## src/rtl/clock_pkg.sv

```systemverilog
// Shared types and constants for the multiplexed HH:MM:SS display clock.
package clock_pkg;

    typedef enum logic [1:0] {
        RUN      = 2'd0,
        SET_HOUR = 2'd1,
        SET_MIN  = 2'd2
    } set_state_e;

    localparam logic [5:0] SEC_MAX  = 6'd59;
    localparam logic [5:0] MIN_MAX  = 6'd59;
    localparam logic [4:0] HOUR_MAX = 5'd23;

    // Segment patterns, bit6 = a ... bit0 = g, active-high.
    localparam logic [6:0] SEG_0     = 7'b1111110;
    localparam logic [6:0] SEG_1     = 7'b0110000;
    localparam logic [6:0] SEG_2     = 7'b1101101;
    localparam logic [6:0] SEG_3     = 7'b1111001;
    localparam logic [6:0] SEG_4     = 7'b0110011;
    localparam logic [6:0] SEG_5     = 7'b1011011;
    localparam logic [6:0] SEG_6     = 7'b1011111;
    localparam logic [6:0] SEG_7     = 7'b1110000;
    localparam logic [6:0] SEG_8     = 7'b1111111;
    localparam logic [6:0] SEG_9     = 7'b1111011;
    localparam logic [6:0] SEG_BLANK = 7'b0000000;

    // Binary 0..59 to packed {tens, units} BCD.
    function automatic logic [7:0] to_bcd(input logic [5:0] v);
        logic [3:0] t;
        logic [3:0] u;
        t = 4'(v / 6'd10);
        u = 4'(v - 6'(t) * 6'd10);
        return {t, u};
    endfunction

endpackage

```

## src/rtl/seg7_decoder.sv

```systemverilog
// BCD digit to 7-segment pattern with blanking and selectable output polarity.
module seg7_decoder
    import clock_pkg::*;
#(
    parameter int ACT_LOW = 0
) (
    input  logic [3:0] bcd,
    input  logic       blank,
    output logic [6:0] seg
);

    logic [6:0] pat;

    always_comb begin
        pat = SEG_BLANK;
        if (!blank) begin
            case (bcd)
                4'd0:    pat = SEG_0;
                4'd1:    pat = SEG_1;
                4'd2:    pat = SEG_2;
                4'd3:    pat = SEG_3;
                4'd4:    pat = SEG_4;
                4'd5:    pat = SEG_5;
                4'd6:    pat = SEG_6;
                4'd7:    pat = SEG_7;
                4'd8:    pat = SEG_8;
                4'd9:    pat = SEG_9;
                default: pat = SEG_BLANK;
            endcase
        end
        seg = (ACT_LOW != 0) ? ~pat : pat;
    end

endmodule

```

## src/rtl/digital_clock_scan.sv

```systemverilog
// 24-hour HH:MM:SS clock with button time-set and a six-digit multiplexed
// 7-segment driver (optional 12-hour display, blinking edit field).
module digital_clock_scan
    import clock_pkg::*;
#(
    parameter int TICK_DIV    = 50_000_000,
    parameter int SCAN_DIV    = 50_000,
    parameter int SEG_ACT_LOW = 0,
    parameter int DIG_ACT_LOW = 0
) (
    input  logic        clk,
    input  logic        clr,
    input  logic        btn_mode,
    input  logic        btn_inc,
    input  logic        mode_12h,
    output logic [6:0]  seg,
    output logic [5:0]  dig_sel,
    output logic [23:0] time_bcd,
    output logic        pm,
    output logic [1:0]  set_state,
    output logic        hour_pulse
);

    localparam int TICK_W = $clog2(TICK_DIV);
    localparam int SCAN_W = (SCAN_DIV > 1) ? $clog2(SCAN_DIV) : 1;

    localparam logic [TICK_W-1:0] TICK_LAST   = TICK_W'(TICK_DIV - 1);
    localparam logic [TICK_W-1:0] BLINK_START = TICK_W'(TICK_DIV / 2);
    localparam logic [SCAN_W-1:0] SCAN_LAST   = SCAN_W'(SCAN_DIV - 1);
    localparam logic [6:0]        SEG_OFF     = (SEG_ACT_LOW != 0) ? 7'h7F : 7'h00;
    localparam logic [5:0]        DIG_OFF     = (DIG_ACT_LOW != 0) ? 6'h3F : 6'h00;

    logic [TICK_W-1:0] tick_cnt_q, tick_cnt_d;
    logic [SCAN_W-1:0] scan_cnt_q, scan_cnt_d;
    logic [2:0]        dig_idx_q, dig_idx_d;
    logic [5:0]        sec_q, sec_d;
    logic [5:0]        min_q, min_d;
    logic [4:0]        hour_q, hour_d;
    set_state_e        state_q, state_d;
    logic              hour_pulse_q, hour_pulse_d;
    logic [6:0]        seg_q, seg_d;
    logic [5:0]        dig_sel_q, dig_sel_d;

    logic              tick;
    logic              blink;
    logic [7:0]        hr_bcd, mn_bcd, sc_bcd;
    logic [4:0]        hour_disp;
    logic [7:0]        hr_disp_bcd;
    logic              hr_tens_blank;
    logic [3:0]        digit_bcd;
    logic              digit_blank;
    logic [6:0]        seg_pat;

    assign tick  = (tick_cnt_q == TICK_LAST);
    assign blink = (tick_cnt_q >= BLINK_START);

    // Timekeeping and set-mode state machine
    always_comb begin
        tick_cnt_d   = tick ? '0 : tick_cnt_q + 1'b1;
        sec_d        = sec_q;
        min_d        = min_q;
        hour_d       = hour_q;
        state_d      = state_q;
        hour_pulse_d = 1'b0;
        case (state_q)
            RUN: begin
                if (btn_mode) begin
                    state_d = SET_HOUR;
                    sec_d   = '0;
                end else if (tick) begin
                    if (sec_q == SEC_MAX) begin
                        sec_d = '0;
                        if (min_q == MIN_MAX) begin
                            min_d        = '0;
                            hour_pulse_d = 1'b1;
                            hour_d       = (hour_q == HOUR_MAX) ? '0 : hour_q + 1'b1;
                        end else begin
                            min_d = min_q + 1'b1;
                        end
                    end else begin
                        sec_d = sec_q + 1'b1;
                    end
                end
            end
            SET_HOUR: begin
                if (btn_mode) begin
                    state_d = SET_MIN;
                end else if (btn_inc) begin
                    hour_d = (hour_q == HOUR_MAX) ? '0 : hour_q + 1'b1;
                end
            end
            SET_MIN: begin
                // Restart the prescaler so the first second after editing is a full one.
                if (btn_mode) begin
                    state_d    = RUN;
                    tick_cnt_d = '0;
                end else if (btn_inc) begin
                    min_d = (min_q == MIN_MAX) ? '0 : min_q + 1'b1;
                end
            end
            default: state_d = RUN;
        endcase
    end

    always_comb begin
        hr_bcd = to_bcd({1'b0, hour_q});
        mn_bcd = to_bcd(min_q);
        sc_bcd = to_bcd(sec_q);

        if (hour_q == 5'd0) begin
            hour_disp = 5'd12;
        end else if (hour_q > 5'd12) begin
            hour_disp = hour_q - 5'd12;
        end else begin
            hour_disp = hour_q;
        end
        hr_disp_bcd   = mode_12h ? to_bcd({1'b0, hour_disp}) : hr_bcd;
        hr_tens_blank = mode_12h && (hr_disp_bcd[7:4] == 4'd0);
    end

    // Digit select for the current scan slot, including edit-field blink
    always_comb begin
        digit_bcd   = 4'd0;
        digit_blank = 1'b0;
        case (dig_idx_q)
            3'd0: digit_bcd = sc_bcd[3:0];
            3'd1: digit_bcd = sc_bcd[7:4];
            3'd2: begin
                digit_bcd   = mn_bcd[3:0];
                digit_blank = (state_q == SET_MIN) && blink;
            end
            3'd3: begin
                digit_bcd   = mn_bcd[7:4];
                digit_blank = (state_q == SET_MIN) && blink;
            end
            3'd4: begin
                digit_bcd   = hr_disp_bcd[3:0];
                digit_blank = (state_q == SET_HOUR) && blink;
            end
            3'd5: begin
                digit_bcd   = hr_disp_bcd[7:4];
                digit_blank = ((state_q == SET_HOUR) && blink) || hr_tens_blank;
            end
            default: digit_blank = 1'b1;
        endcase
    end

    seg7_decoder #(
        .ACT_LOW(SEG_ACT_LOW)
    ) u_seg7 (
        .bcd  (digit_bcd),
        .blank(digit_blank),
        .seg  (seg_pat)
    );

    always_comb begin
        scan_cnt_d = scan_cnt_q + 1'b1;
        dig_idx_d  = dig_idx_q;
        if (scan_cnt_q == SCAN_LAST) begin
            scan_cnt_d = '0;
            dig_idx_d  = (dig_idx_q == 3'd5) ? 3'd0 : dig_idx_q + 1'b1;
        end
        seg_d     = seg_pat;
        dig_sel_d = DIG_OFF ^ (6'b000001 << dig_idx_q);
    end

    always_ff @(posedge clk or negedge clr) begin
        if (!clr) begin
            tick_cnt_q   <= '0;
            scan_cnt_q   <= '0;
            dig_idx_q    <= '0;
            sec_q        <= '0;
            min_q        <= '0;
            hour_q       <= '0;
            state_q      <= RUN;
            hour_pulse_q <= 1'b0;
            seg_q        <= SEG_OFF;
            dig_sel_q    <= DIG_OFF;
        end else begin
            tick_cnt_q   <= tick_cnt_d;
            scan_cnt_q   <= scan_cnt_d;
            dig_idx_q    <= dig_idx_d;
            sec_q        <= sec_d;
            min_q        <= min_d;
            hour_q       <= hour_d;
            state_q      <= state_d;
            hour_pulse_q <= hour_pulse_d;
            seg_q        <= seg_d;
            dig_sel_q    <= dig_sel_d;
        end
    end

    assign seg        = seg_q;
    assign dig_sel    = dig_sel_q;
    assign time_bcd   = {hr_bcd, mn_bcd, sc_bcd};
    assign pm         = (hour_q >= 5'd12);
    assign set_state  = state_q;
    assign hour_pulse = hour_pulse_q;

endmodule

```

## config.mk

```make
export PLATFORM = ihp-sg13g2
export DESIGN_NAME = digital_clock_scan
export DESIGN_NICKNAME = d
export VERILOG_FILES = /design/src/rtl/clock_pkg.sv /design/src/rtl/seg7_decoder.sv /design/src/rtl/digital_clock_scan.sv
export SDC_FILE = /design/constraint.sdc
export NUM_CORES = 1
export LEC_CHECK = 0
export ABC_AREA = 0
export BUFFER_PORTS_ARGS = -buffer_cell sg13g2_buf_2
export CAP_MARGIN = 10
export CORE_MARGIN = 25
export CORE_UTILIZATION = 55
export CTS_BUF_LIST = sg13g2_buf_4 sg13g2_buf_8
export DETAILED_ROUTE_END_ITERATION = 16
export GPL_ROUTABILITY_DRIVEN = 0
export PLACE_DENSITY_LB_ADDON = 0.25
export SLEW_MARGIN = 40
export SYNTH_ARGS = -nofsm -noshare
export SYNTH_HDL_FRONTEND = slang
export SYNTH_HIERARCHICAL = 1
export SYNTH_SLANG_ARGS = --single-unit
```

## constraint.sdc

```tcl
create_clock -name clk -period 1.7 [get_ports clk]
set_clock_uncertainty 0.1 [all_clocks]
set_input_delay 0.085 -clock clk [delete_from_list [all_inputs] [get_ports clk]]
set_output_delay 0.085 -clock clk [all_outputs]
set_load 0.02 [all_outputs]
```

After elaboration in Yosys (flattened, before gate mapping)
Memory sizes are Yosys's and may differ from the RTL's.
Index checks and enable logic that the tools add are counted.
{"block": "classes", "magnitude_cmp": 3, "addsub": 11, "shifts": 1, "eq_ne": 23, "bitwise": 0, "mul": 4, "mux": 38, "div": 4, "reduce_logical": 17}
{"op": "26-bit 2-to-1 mux", "count": 3}
{"op": "6-bit 2-to-1 mux", "count": 9}
{"op": "5-bit 2-to-1 mux", "count": 9}
{"op": "26-bit by 1-bit adder with 26-bit output, second input constant", "count": 1}
{"op": "26-bit equality test, second input constant", "count": 1}
{"op": "26-bit by 25-bit greater-or-equal comparator with 1-bit output, second input constant", "count": 1}
{"op": "4-bit one-hot mux with 6 select lines", "count": 1}
{"op": "2-bit inequality test, second input constant", "count": 11}
{"op": "16-bit by 1-bit adder with 16-bit output, second input constant", "count": 1}
{"op": "16-bit equality test, second input constant", "count": 1}
{"op": "4-bit by 3-bit multiplier with 3-bit output, second input constant", "count": 4}
{"op": "16-bit 2-to-1 mux", "count": 1}
{"op": "4-bit subtractor", "count": 4}
{"op": "6-bit by 1-bit adder with 6-bit output, second input constant", "count": 2}
{"op": "5-bit by 4-bit divider with 6-bit output, second input constant", "count": 2}
{"op": "6-bit by 4-bit divider with 6-bit output, second input constant", "count": 2}
{"op": "6-bit equality test, second input constant", "count": 2}
{"op": "6-bit one-hot mux with 2 select lines", "count": 1}
{"op": "5-bit one-hot mux with 2 select lines", "count": 1}
{"op": "8-bit 2-to-1 mux", "count": 1}
{"op": "7-bit 2-to-1 mux", "count": 1}
{"op": "7-bit AND reduction", "count": 1}
{"op": "3-bit by 2-bit equality test with 1-bit output, second input constant", "count": 2}
{"op": "3-bit equality test, second input constant", "count": 2}
{"op": "other kinds (26)", "count": 37}
{"block": "word_totals", "inputBits": 5, "latch_bits": 0, "regBits": 78, "output_inout_bits": 41, "memories": 1, "ramBits": 0, "mem_bits_ro": 112, "elab_cells": 112}
{"memory": "(name not given)", "words": 16, "word_bits": 7, "read_ports": 1, "rd_clocked_by_memory_dff": 0, "wr": 0, "line_no": "seg7_decoder.sv:17", "source": "case (bcd)"}

Depth between registers and ports, before layout
Gate-level depths: netlist of the first run.
{"block": "depth", "depth_word": 12, "mapped_depth": 12, "mapped_depth_nobuf": 9}

Modules after synthesis
Netlist of the first run, hierarchy kept.
{"mod": "digital_clock_scan", "cells_per_inst": 554, "area_per_inst_um2": 8569.1, "seq_area_each_um2": 3821.1, "instances": 1}
{"mod": "seg7_decoder", "cells_per_inst": 31, "area_per_inst_um2": 313.9, "seq_area_each_um2": 0.0, "instances": 1}

Least setup slack after synthesis of the first run
OpenSTA, ideal clock, no wires.
{"block": "synth_timing", "path_kind": "register to register", "start": "reg min_q[3]", "end": "reg seg_q[5] (netlist: seg[5])", "path_buffers": 2, "setup_ps": 123, "synth_period_minus_slack_ps": 1871, "slack_ps": -171, "t_arrival_ps": 1648, "path_stages_with_launch": 12, "t_required_ps": 1477, "cell_sequence": "dfrbpq_1 buf_1 buf_1 nand2b_1 nor2_1 a21oi_1 a221oi_1 a22oi_1 a21oi_1 or2_1 a21o_1 a21oi_1"}
{"block": "synth_via", "elab_chain_cells": 6}
{"item": "from (decl)", "line_no": "digital_clock_scan.sv:37", "source": "logic [5:0] min_q, min_d;"}
{"item": "from (signal assigned)", "line_no": "digital_clock_scan.sv:184", "source": "min_q <= min_d;"}
{"item": "6-bit by 4-bit divider with 6-bit output", "line_no": "clock_pkg.sv:31", "source": "t = 4'(v / 6'd10);"}
{"item": "4-bit by 3-bit multiplier with 3-bit output", "line_no": "clock_pkg.sv:32", "source": "u = 4'(v - 6'(t) * 6'd10);"}
{"item": "4-bit subtractor *", "line_no": "clock_pkg.sv:32"}
{"item": "net time_bcd[11]", "line_no": "digital_clock_scan.sv:18", "source": "output logic [23:0] time_bcd,"}
{"item": "4-bit one-hot mux with 6 select lines *", "line_no": "digital_clock_scan.sv:125", "source": "case (dig_idx_q)"}
{"item": "net digit_bcd[3]", "line_no": "digital_clock_scan.sv:50", "source": "logic [3:0] digit_bcd;"}
{"item": "memory 16 x 7 bit *"}
{"item": "7-bit 2-to-1 mux *", "line_no": "seg7_decoder.sv:16", "source": "if (!blank) begin"}
{"item": "net seg_d[5]", "line_no": "digital_clock_scan.sv:41", "source": "logic [6:0] seg_q, seg_d;"}
{"item": "to (signal assigned)", "line_no": "digital_clock_scan.sv:188", "source": "seg_q <= seg_d;"}
{"item": "to (decl)", "line_no": "digital_clock_scan.sv:41"}
The timed path passes the listed nets; every way through them passes the cells marked *.
A chain may end at the register's enable or synchronous reset.

Final worst setup path of the first run
{"block": "layout_timing", "start": "reg sec_q[2]", "end": "reg seg_q[6] (netlist: seg[6])"}
{"block": "layout_via", "elab_chain_cells": 6}
{"item": "from (decl)", "line_no": "digital_clock_scan.sv:36", "source": "logic [5:0] sec_q, sec_d;"}
{"item": "from (signal assigned)", "line_no": "digital_clock_scan.sv:172", "source": "sec_q <= '0;"}
{"item": "from (signal assigned)", "line_no": "digital_clock_scan.sv:183", "source": "sec_q <= sec_d;"}
{"item": "6-bit by 4-bit divider with 6-bit output *", "line_no": "clock_pkg.sv:31"}
{"item": "4-bit by 3-bit multiplier with 3-bit output", "line_no": "clock_pkg.sv:32"}
{"item": "4-bit subtractor", "line_no": "clock_pkg.sv:32"}
{"item": "4-bit one-hot mux with 6 select lines *", "line_no": "digital_clock_scan.sv:125"}
{"item": "net digit_bcd[1]", "line_no": "digital_clock_scan.sv:50"}
{"item": "memory 16 x 7 bit *"}
{"item": "7-bit 2-to-1 mux *", "line_no": "seg7_decoder.sv:16"}
{"item": "net seg_d[6]", "line_no": "digital_clock_scan.sv:41"}
Marked as above.

==> results of run 1 <==
==> power groups by stage <==
stage | clock network, mW | registers [mW] | logic [mW]
final | 1.19 | 2.83 | 1.47
after global routing | 1.29 | 2.84 | 1.61
after CTS | 1.21 | 2.82 | 1.39
after detailed placement | 0 | 2.85 | 1.34
after global placement | 0 | 2.84 | 1.30
after floorplan | 0 | 2.80 | 0.958
==> layer usage <==
layer,GRT usage [%],up-vias
Metal1,-,2299
Metal2,18.4,1995
Metal3,10.6,129
Metal4,0,0
Metal5,0,-
==> Yosys cell counts (all sizes together) <==
master | count | area (um^2)
nand4 | 23 | 250
nand2 | 36 | 261
a22oi | 7 | 75.9
xor2 | 23 | 334
nor2 | 68 | 494
mux2 | 19 | 345
a21oi | 27 | 245
and4 | 6 | 87.1
inv | 26 | 142
nor4 | 8 | 120
nand3b | 4 | 50.8
nand2b | 21 | 191
nor2b | 19 | 176
tielo | 1 | 7.26
or2 | 13 | 118
a221oi | 8 | 116
nor3 | 17 | 161
buf | 55 | 517
and3 | 6 | 76.2
or3 | 1 | 12.7
nand3 | 25 | 227
or4 | 2 | 29.0
o21ai | 39 | 354
a21o | 11 | 140
xnor2 | 28 | 406
and2 | 14 | 127
dfrbpq | 78 | 3820
==> logic make-up after synthesis <==
logic type	count (synthesis)	share of synthesized area, %
AOI/OAI and AO/OA	92	10.5
xor gates and xnor gates	51	8.33
buffers and inverters	81	7.41
DFF	78	43.0
muxes	19	3.88
other	1	0.0817
and+or+nand+nor	263	26.8
==> worst min path at each step <==
stage / start / slack [ps] / end
2_1_floorplan: clr / 80 / dig_idx_q[0]
3_3_place_gp: scan_cnt_q[3] / 170 / scan_cnt_q[3]
3_5_place_dp: scan_cnt_q[1] / 190 / scan_cnt_q[1]
4_1_cts: btn_inc / 20 / min_q[1]
5_1_grt: btn_inc / 50 / hour_q[0]
6_report: btn_inc / 30 / min_q[1]
==> layout make-up <==
type,count,share of cell area [%]
multi-input cells,425,42.9
inverters,26,1.36
clock buffers,17,3.78
tie cells,4,0.280
flip-flops and latches,78,36.9
repair buffers,168,14.7
clock inverters,2,0.105
==> registers in the layout, summed over array words and instances (netlist names) <==
register and cells:
min_q 6, seg 7, hour_pulse 1, hour_q 5, set_state 2, dig_idx_q 3
tick_cnt_q 26, dig_sel 6, sec_q 6, scan_cnt_q 16
==> repair_timing <==
item                                    4_1_cts  5_1_grt
pin swaps                                     9       25
endpoints found under the setup margin        7       31
resized for setup                             6       29
endpoints found under the hold margin         5        0
hold buffers                                  2        0
setup buffers                                13       11
==> worst max-delay path: cells and delay by family, from the launching register on <==
| family | cells | cell delay [ps] |
|---|---|---|
| AO/OA/AOI/OAI | 5 | 600 |
| AND/OR/NAND/NOR | 4 | 420 |
| buffers and inverters | 2 | 280 |
| flip-flops | 1 | 200 |
==> results.md, run 1 <==
- In this run the deepest clock path goes through 2 buffers.
- The total placed cells including tap cells is around 680.
- The run finished, with violations left.
- The most common cell after layout, fill and taps aside is sg13g2_buf_1.
- Entering global routing, the biggest net connects 17 pins.
- The worst register-to-register path has a setup slack of -30 ps.
- The part of the total power dissipated in the clock network is between 20% and 30%.
- The highest layer touched by signal routing is Metal4.
- The count of mapped cells out of synthesis is 585.
- The number of nets in the layout is just over 700.
- The worst setup path startpoint is sec_q[2].
- Prior to clock tree synthesis, the placed netlist has a worst setup slack of -129 ps.
- The critical path is of the register to register type.
- The site row count is 33.
- The wire length on Metal2 is between 8000 and 9000 um.
- The placed instances occupy a cell area of slightly below 10000 um^2.
- The signal on the critical path passes through buf_2 > nor2b_2 > nor2_1 > o21ai_1 > a221oi_1 > o21ai_1 > nand4_1 > buf_2 > nand2b_1 > a21o_1 > a21oi_1.
- The maximum fanout along the worst path is 8.
- The final total negative setup slack is -103 ps.
- The minimum hold slack is around 30 ps.
- The tightest min-delay check is of the input pin to register type.
- The worst hold path was traced through 4 stages.
- The first global-routing pass estimated between 20000 and 30000 um of wire.
- The sequential fraction of the synthesis area is between 40 and 50%.
- The number of levels the H-tree was split into is 4.
- The number of slew-limit violations in the final report is 0.
- The TritonCTS sink count is about 80.
- The number of buffer cells added on primary ports is 41.
- Net switching is 25.1% of the power.
- The minimum setup slack in the final design is -31.6 ps.
- In this run the power spent charging and discharging nets is 1.37 mW.
- The slowest stage of the critical path belongs to the cell sg13g2_dfrbpq_2.
- After the flow finishes, the layout carries non-filler instances totaling just over 700.
- The number of different library cells used by synthesis comes to 33.
- In this run the critical register-to-register path is launched from sec_q[2].
- The I/O pin count is 46.
- The internal power of the cells totals between 4 and 5 mW.
- The initial standard-cell utilization of the core is a little under three fifths.
- The end of the worst register-to-register path is seg[6].
- The leakage power is 397 nW.
- The number of DRC markers after the initial detailed-route iteration is between 300 and 400.
- The worst-case IR drop observed on VDD is ~11 mV.
- The final layout contains routed wiring with a total length of roughly 16000 um.
- The maximum operating frequency is 0.578 GHz.
- The final reports fail on max-fanout violations, negative setup slack.
- The die boundary width is roughly 180 um.
- The utilization of the core after routing is roughly two thirds.
- The final count of hold timing violations is 0.
- The top cell types in the final layout, fill and taps aside, are 99 x sg13g2_buf_1, 73 x sg13g2_dfrbpq_1, 67 x sg13g2_nor2_1, 55 x sg13g2_buf_2, 39 x sg13g2_o21ai_1.
- After synthesis the netlist holds a flip-flop and latch count of 78.
- At the worst endpoint, the required time is 1800 ps.
- The design draws between 5 and 6 mW.
- Combinational logic is responsible for between 20% and 30% of the overall power.
- The final count of negative-setup-slack endpoints is 4.
- The clock slew seen by the registers of the worst setup and hold paths is approximately 30 ps.
- Of the available clock period, the critical path in the final layout requires 102%.
- TritonCTS built the clock tree.
- The smallest clock period supported by the final layout is computed as roughly 1700 ps.
- Detailed routing placed a total of roughly 6800 um of wire on Metal3.
- The core region is 15700 um^2.
- The half-perimeter wire length after detailed placement is roughly 12000 um.
- The later pin in the worst-skew pair is clocked with a latency of 340 ps.
- The design area is approximately 10000 um^2.
- The total of max-cap violations is 0.
- The ratio of total power to cell area is around 530 nW/um^2.
- In the final layout, the share of cells above drive strength 1 is between 10% and 20%.
- The arrival time of data at the critical path endpoint is between 1500 and 2000 ps.
- The capturing instance or port of the critical path is seg[6].
- The overall die area is about 31000 um^2.
- On the worst path, the slowest cell contributes a delay of ~200 ps.
- The area growth from synthesis to layout is 16.8%.
- The via density per instance is between 6 and 7.
- For the worst flop-to-flop path, the logic depth is 11.
- The footprint of the flip-flops and latches is approximately 3800 um^2.
- In this run the cell area of the synthesized design comes to a little under 9000 um^2.
- The element type at the critical path start is a register.
- The slew at the pin with the worst max-slew slack is around 340 ps.
- The average wire length per cell after detail routing is about 22 um.
- The die is 177 um tall.
- In this run the remaining antenna-violating nets after routing total 0.
- The clock buffer count from CTS is 17.
- The via count is 4423.
- The number of diodes is 0.
- Setup repair after global routing could not meet its margin everywhere.
- The max-fanout violation count was 1.
- The all-layer global routing usage is 7.01%.
- The remaining global-route overflow is 0.
- The worst max-slew margin expressed relative to the limit is 86.5%.
- The clock root buffer master is sg13g2_buf_4.
- The number of search-and-repair iterations in the first detailed-routing pass is 5.
- In the routed design, unresolved DRC markers number 0.
- During tapcell insertion the tool placed 0 well taps.
- The total area of multi-input combinational cells is between 4000 and 5000 um^2.
- The filler cells instantiated in the layout total 793.
- The number of global-route vias before repair came to roughly 4300.
- The synthesis warning total is 4.
- The sequential share of power is between 50% and 60%.
- A synthesized cell averages between 15 and 20 um^2.
- The type of destination of the critical path is a register.
- The length of routed Metal4 wiring is roughly 600 um.
- The number of antenna violations at the first check in global routing is 0.
(Power assumes the default switching activity.)
==> run 2: changes to the inputs <==
CTS_CLUSTER_DIAMETER = 60   (was default)
PLACE_DENSITY = 0.82   (was default)
PLACE_DENSITY_LB_ADDON = default   (was 0.25)
==> results.md, run 2 (synthesis gave the netlist of run 1 again) <==
- In this run the critical register-to-register path is captured at seg[0].
- The flow ran to the end, but the final reports show violations.
- In this run the clock root is driven by a sg13g2_buf_4.
- The utilization of the core after routing is 65.5% (-0.35 points).
- The number of global-route vias before repair is 4358 (+2.1%).
- The largest net degree at the start of global routing is 17 (unchanged).
- The global-route wire length before repair was 26100 um (+0.95%).
- The overall die area is 31400 um^2 (unchanged).
- The post-placement worst setup slack was -51.8 ps (+76.9 ps).
- The type of destination of the critical path is a register.
- The number of levels the H-tree was split into is 4 (unchanged).
- The initial standard-cell utilization of the core is 56.4% (unchanged).
- The number of nets in the layout is 728 (+0.41%).
- The slowest stage cell on the critical path is sg13g2_a221oi_1.
- The register-to-register path setup slack is -140 ps (-110 ps).
- The capturing instance or port of the critical path is seg[0].
- The CTS tree is built.
- The path category of the worst min-delay check is input pin to register.
- The critical path data required time is 1800 ps (about the same).
- The maximum fanout along the worst path was 5 (-3).
- The max-fanout violation count came to 1 (unchanged).
- The cell family contributing the most delay on the critical path is simple AND/OR/NAND/NOR gates.
- The clock buffer count from CTS was 17 (unchanged).
- The cell repeated most along the worst path is sg13g2_mux2_1.
- The clock slew seen by the registers of the worst setup and hold paths is 40 ps (about the same).
- The die boundary width is 177 um (unchanged).
- The largest register by flop count is tick_cnt_q.
- The I/O pin count is 46 (unchanged).
- The number of cells on the critical path is 10 (-1).
- The number of diodes is 0 (unchanged).
- The worst setup path is launched from a register.
- The time the worst path needs with I/O delays and setup came to 1840 ps (+113 ps).
- Setup repair after global routing could not meet its margin everywhere.
- The minimum hold slack is 32.4 ps (+2.31 ps).
- The total area of multi-input combinational cells is 4470 um^2 (+0.49%).
- The number of DRC markers after the initial detailed-route iteration was 423 (+33%).
- The library cells used most frequently in the layout, excluding fill and tap cells, are 106 x sg13g2_buf_1, 72 x sg13g2_dfrbpq_1, 65 x sg13g2_nor2_1, 58 x sg13g2_buf_2, 39 x sg13g2_o21ai_1.
- The final count of negative-setup-slack endpoints is 7 (+3).
- The remaining global-route overflow is 0 (unchanged).
- The number of tap instances came to 0 (unchanged).
- The via density per instance was 6.24 (+1.6%).
- The final count of hold timing violations is 0 (unchanged).
- The number of nets still failing antenna checks after routing came to 0 (unchanged).
- The TritonCTS sink count is 78 (unchanged).
- The total wire length after detailed routing is 16200 um (+0.44%).
- The post-detailed-route DRC marker count is 0 (unchanged).
- The library cell used most frequently in the layout, excluding fill and tap cells, is sg13g2_buf_1.
- The final clock period utilization by the worst path came to 108% (+6.6 points).
- The vertical extent of the die is 177 um (unchanged).
- The area overhead of the layout relative to synthesis is 16.2%.
- The footprint of the flip-flops and latches is 3830 um^2 (about the same).
- The flip-flop count of the largest register, all copies and words added is 26 (unchanged).
- The ratio of total power to cell area is 521 nW/um^2 (-1.4%).
- The slew at the pin with the worst max-slew slack is 349 ps (+10.1 ps).
- The number of search-and-repair iterations in the first detailed-routing pass was 5 (unchanged).
- The number of antenna violations at the first check in global routing is 0 (unchanged).
- The worst-case vdd ir drop is 8.81 mV (-18%).
- The via count was 4511 (+2.0%).
- The number of slew-limit violations in the final report was 0 (unchanged).
- The maximum count of clock buffers along a single path is 2 (unchanged).
- The critical path is of the register to register type.
- The maximum operating frequency is 0.542 GHz (-6.1%).
- The half-perimeter wire length after detailed placement was 12500 um (about the same).
- The signal on the critical path passes through nand2b_1 > mux2_1 > a221oi_1 > mux2_1 > or4_1 > nand4_1 > buf_8 > o21ai_1 > nand3b_1 > a21oi_1.
- The worst max-slew margin expressed relative to the limit is 86.1% (-0.40 points).
- The final reports fail on max-fanout violations, negative setup slack.
- The average wire length per cell after detail routing was 22.5 um (about the same).
- The total of max-cap violations is 0 (unchanged).
- The leakage power is 406 nW (+2.3%).
- The site row count is 33 (unchanged).
- The clock latency of the later-clocked register in the worst-skew pair is 330 ps (about the same).
- The all-layer global routing usage is 7.03% (+0.013 points).
- The beginning of the worst register-to-register path is min_q[2].
- The share of layout cells above drive strength 1 was 14.7% (+0.36 points).
- The number of fill cells in the layout is 762 (-3.9%).
- The final total negative setup slack is -622 ps (-518 ps).
- The minimum setup slack in the final design is -144 ps (-113 ps).
- The critical path starts at min_q[2].
- The length in cells of the worst reg-to-reg path was 10 (-1).
- The combined buffer and inverter count along the critical path is 1 (-1).
- The largest incremental delay on the critical path came to 210 ps (about the same).
- The core footprint came to 15700 um^2 (unchanged).
- The arrival time of data at the critical path endpoint came to 1940 ps (+110 ps).
- The number of buffer cells added on primary ports came to 41 (unchanged).
==> run 2: cell types whose count changed in the layout (fill, tap and decap cells not counted), moves of 2 or more <==
cell	previous run	this run
sg13g2_nor2b_2	4	2
sg13g2_nor2_2	1	3
sg13g2_buf_1	99	106
sg13g2_a21oi_1	26	21
sg13g2_nor2b_1	15	17
sg13g2_nor2_1	67	65
sg13g2_buf_2	55	58
sg13g2_buf_8	27	21
sg13g2_a21oi_2	1	6
==> run 2: tightest hold or removal path: cells and delay by family <==
| family | cells | cell delay (ps) |
|---|---|---|
| AOI/OAI and AO/OA | 1 | 150 |
| xor gates and xnor gates | 1 | 50 |
| and+or+nand+nor | 1 | 70 |
| buffers and inverters | 1 | 70 |
==> run 2: report_power, final <==
group | internal (mW) | switching, mW
Clock | 0.712 | 0.470
Combinational | 0.606 | 0.751
Sequential | 2.70 | 0.132
==> run 2: how the worst min path moves through the flow <==
stage	from	slack [ps]	to	cells after the start
after global placement	scan_cnt_q[3]	170	scan_cnt_q[3]	1
final	btn_inc	30	min_q[1]	4
after global routing	btn_inc	20	min_q[1]	4
after detailed placement	scan_cnt_q[3]	180	scan_cnt_q[3]	1
after floorplan	clr	80	dig_idx_q[0]	0
after CTS	btn_inc	10	min_q[1]	4
==> run 2: layout make-up <==
type / instances / area share, %
multi-input cells: 425 / 43.3
flip-flops and latches: 78 / 37.1
repair buffers: 171 / 14.0
clock buffers: 17 / 3.80
inverters: 26 / 1.39
tie cells: 4 / 0.281
clock inverters: 2 / 0.106
==> run 2: through the flow <==
step	instance area, um^2	total power [mW]	std cells
6_report	10300	5.38	723
5_1_grt	10300	5.63	723
4_1_cts	10200	5.36	715
3_5_place_dp	9650	4.17	688
3_3_place_gp	9650	4.12	688
2_1_floorplan	8930	3.76	588
==> run 2: what timing repair did <==
item,in CTS,in global routing
endpoints found under the hold margin,3,0
gates resized for setup,11,24
pin swaps,11,17
setup buffers,8,9
hold buffers,1,0
endpoints found under the setup margin,7,11
==> run 2: metal layers <==
metal	track usage (%)	routed length [um]	vias up	share of wire [%]
Metal1	-	-	2311	-
Metal2	18.6	8630	2050	53
Metal3	10.2	6810	148	42
Metal4	0.244	775	2	4.8
Metal5	0	24	-	0.15
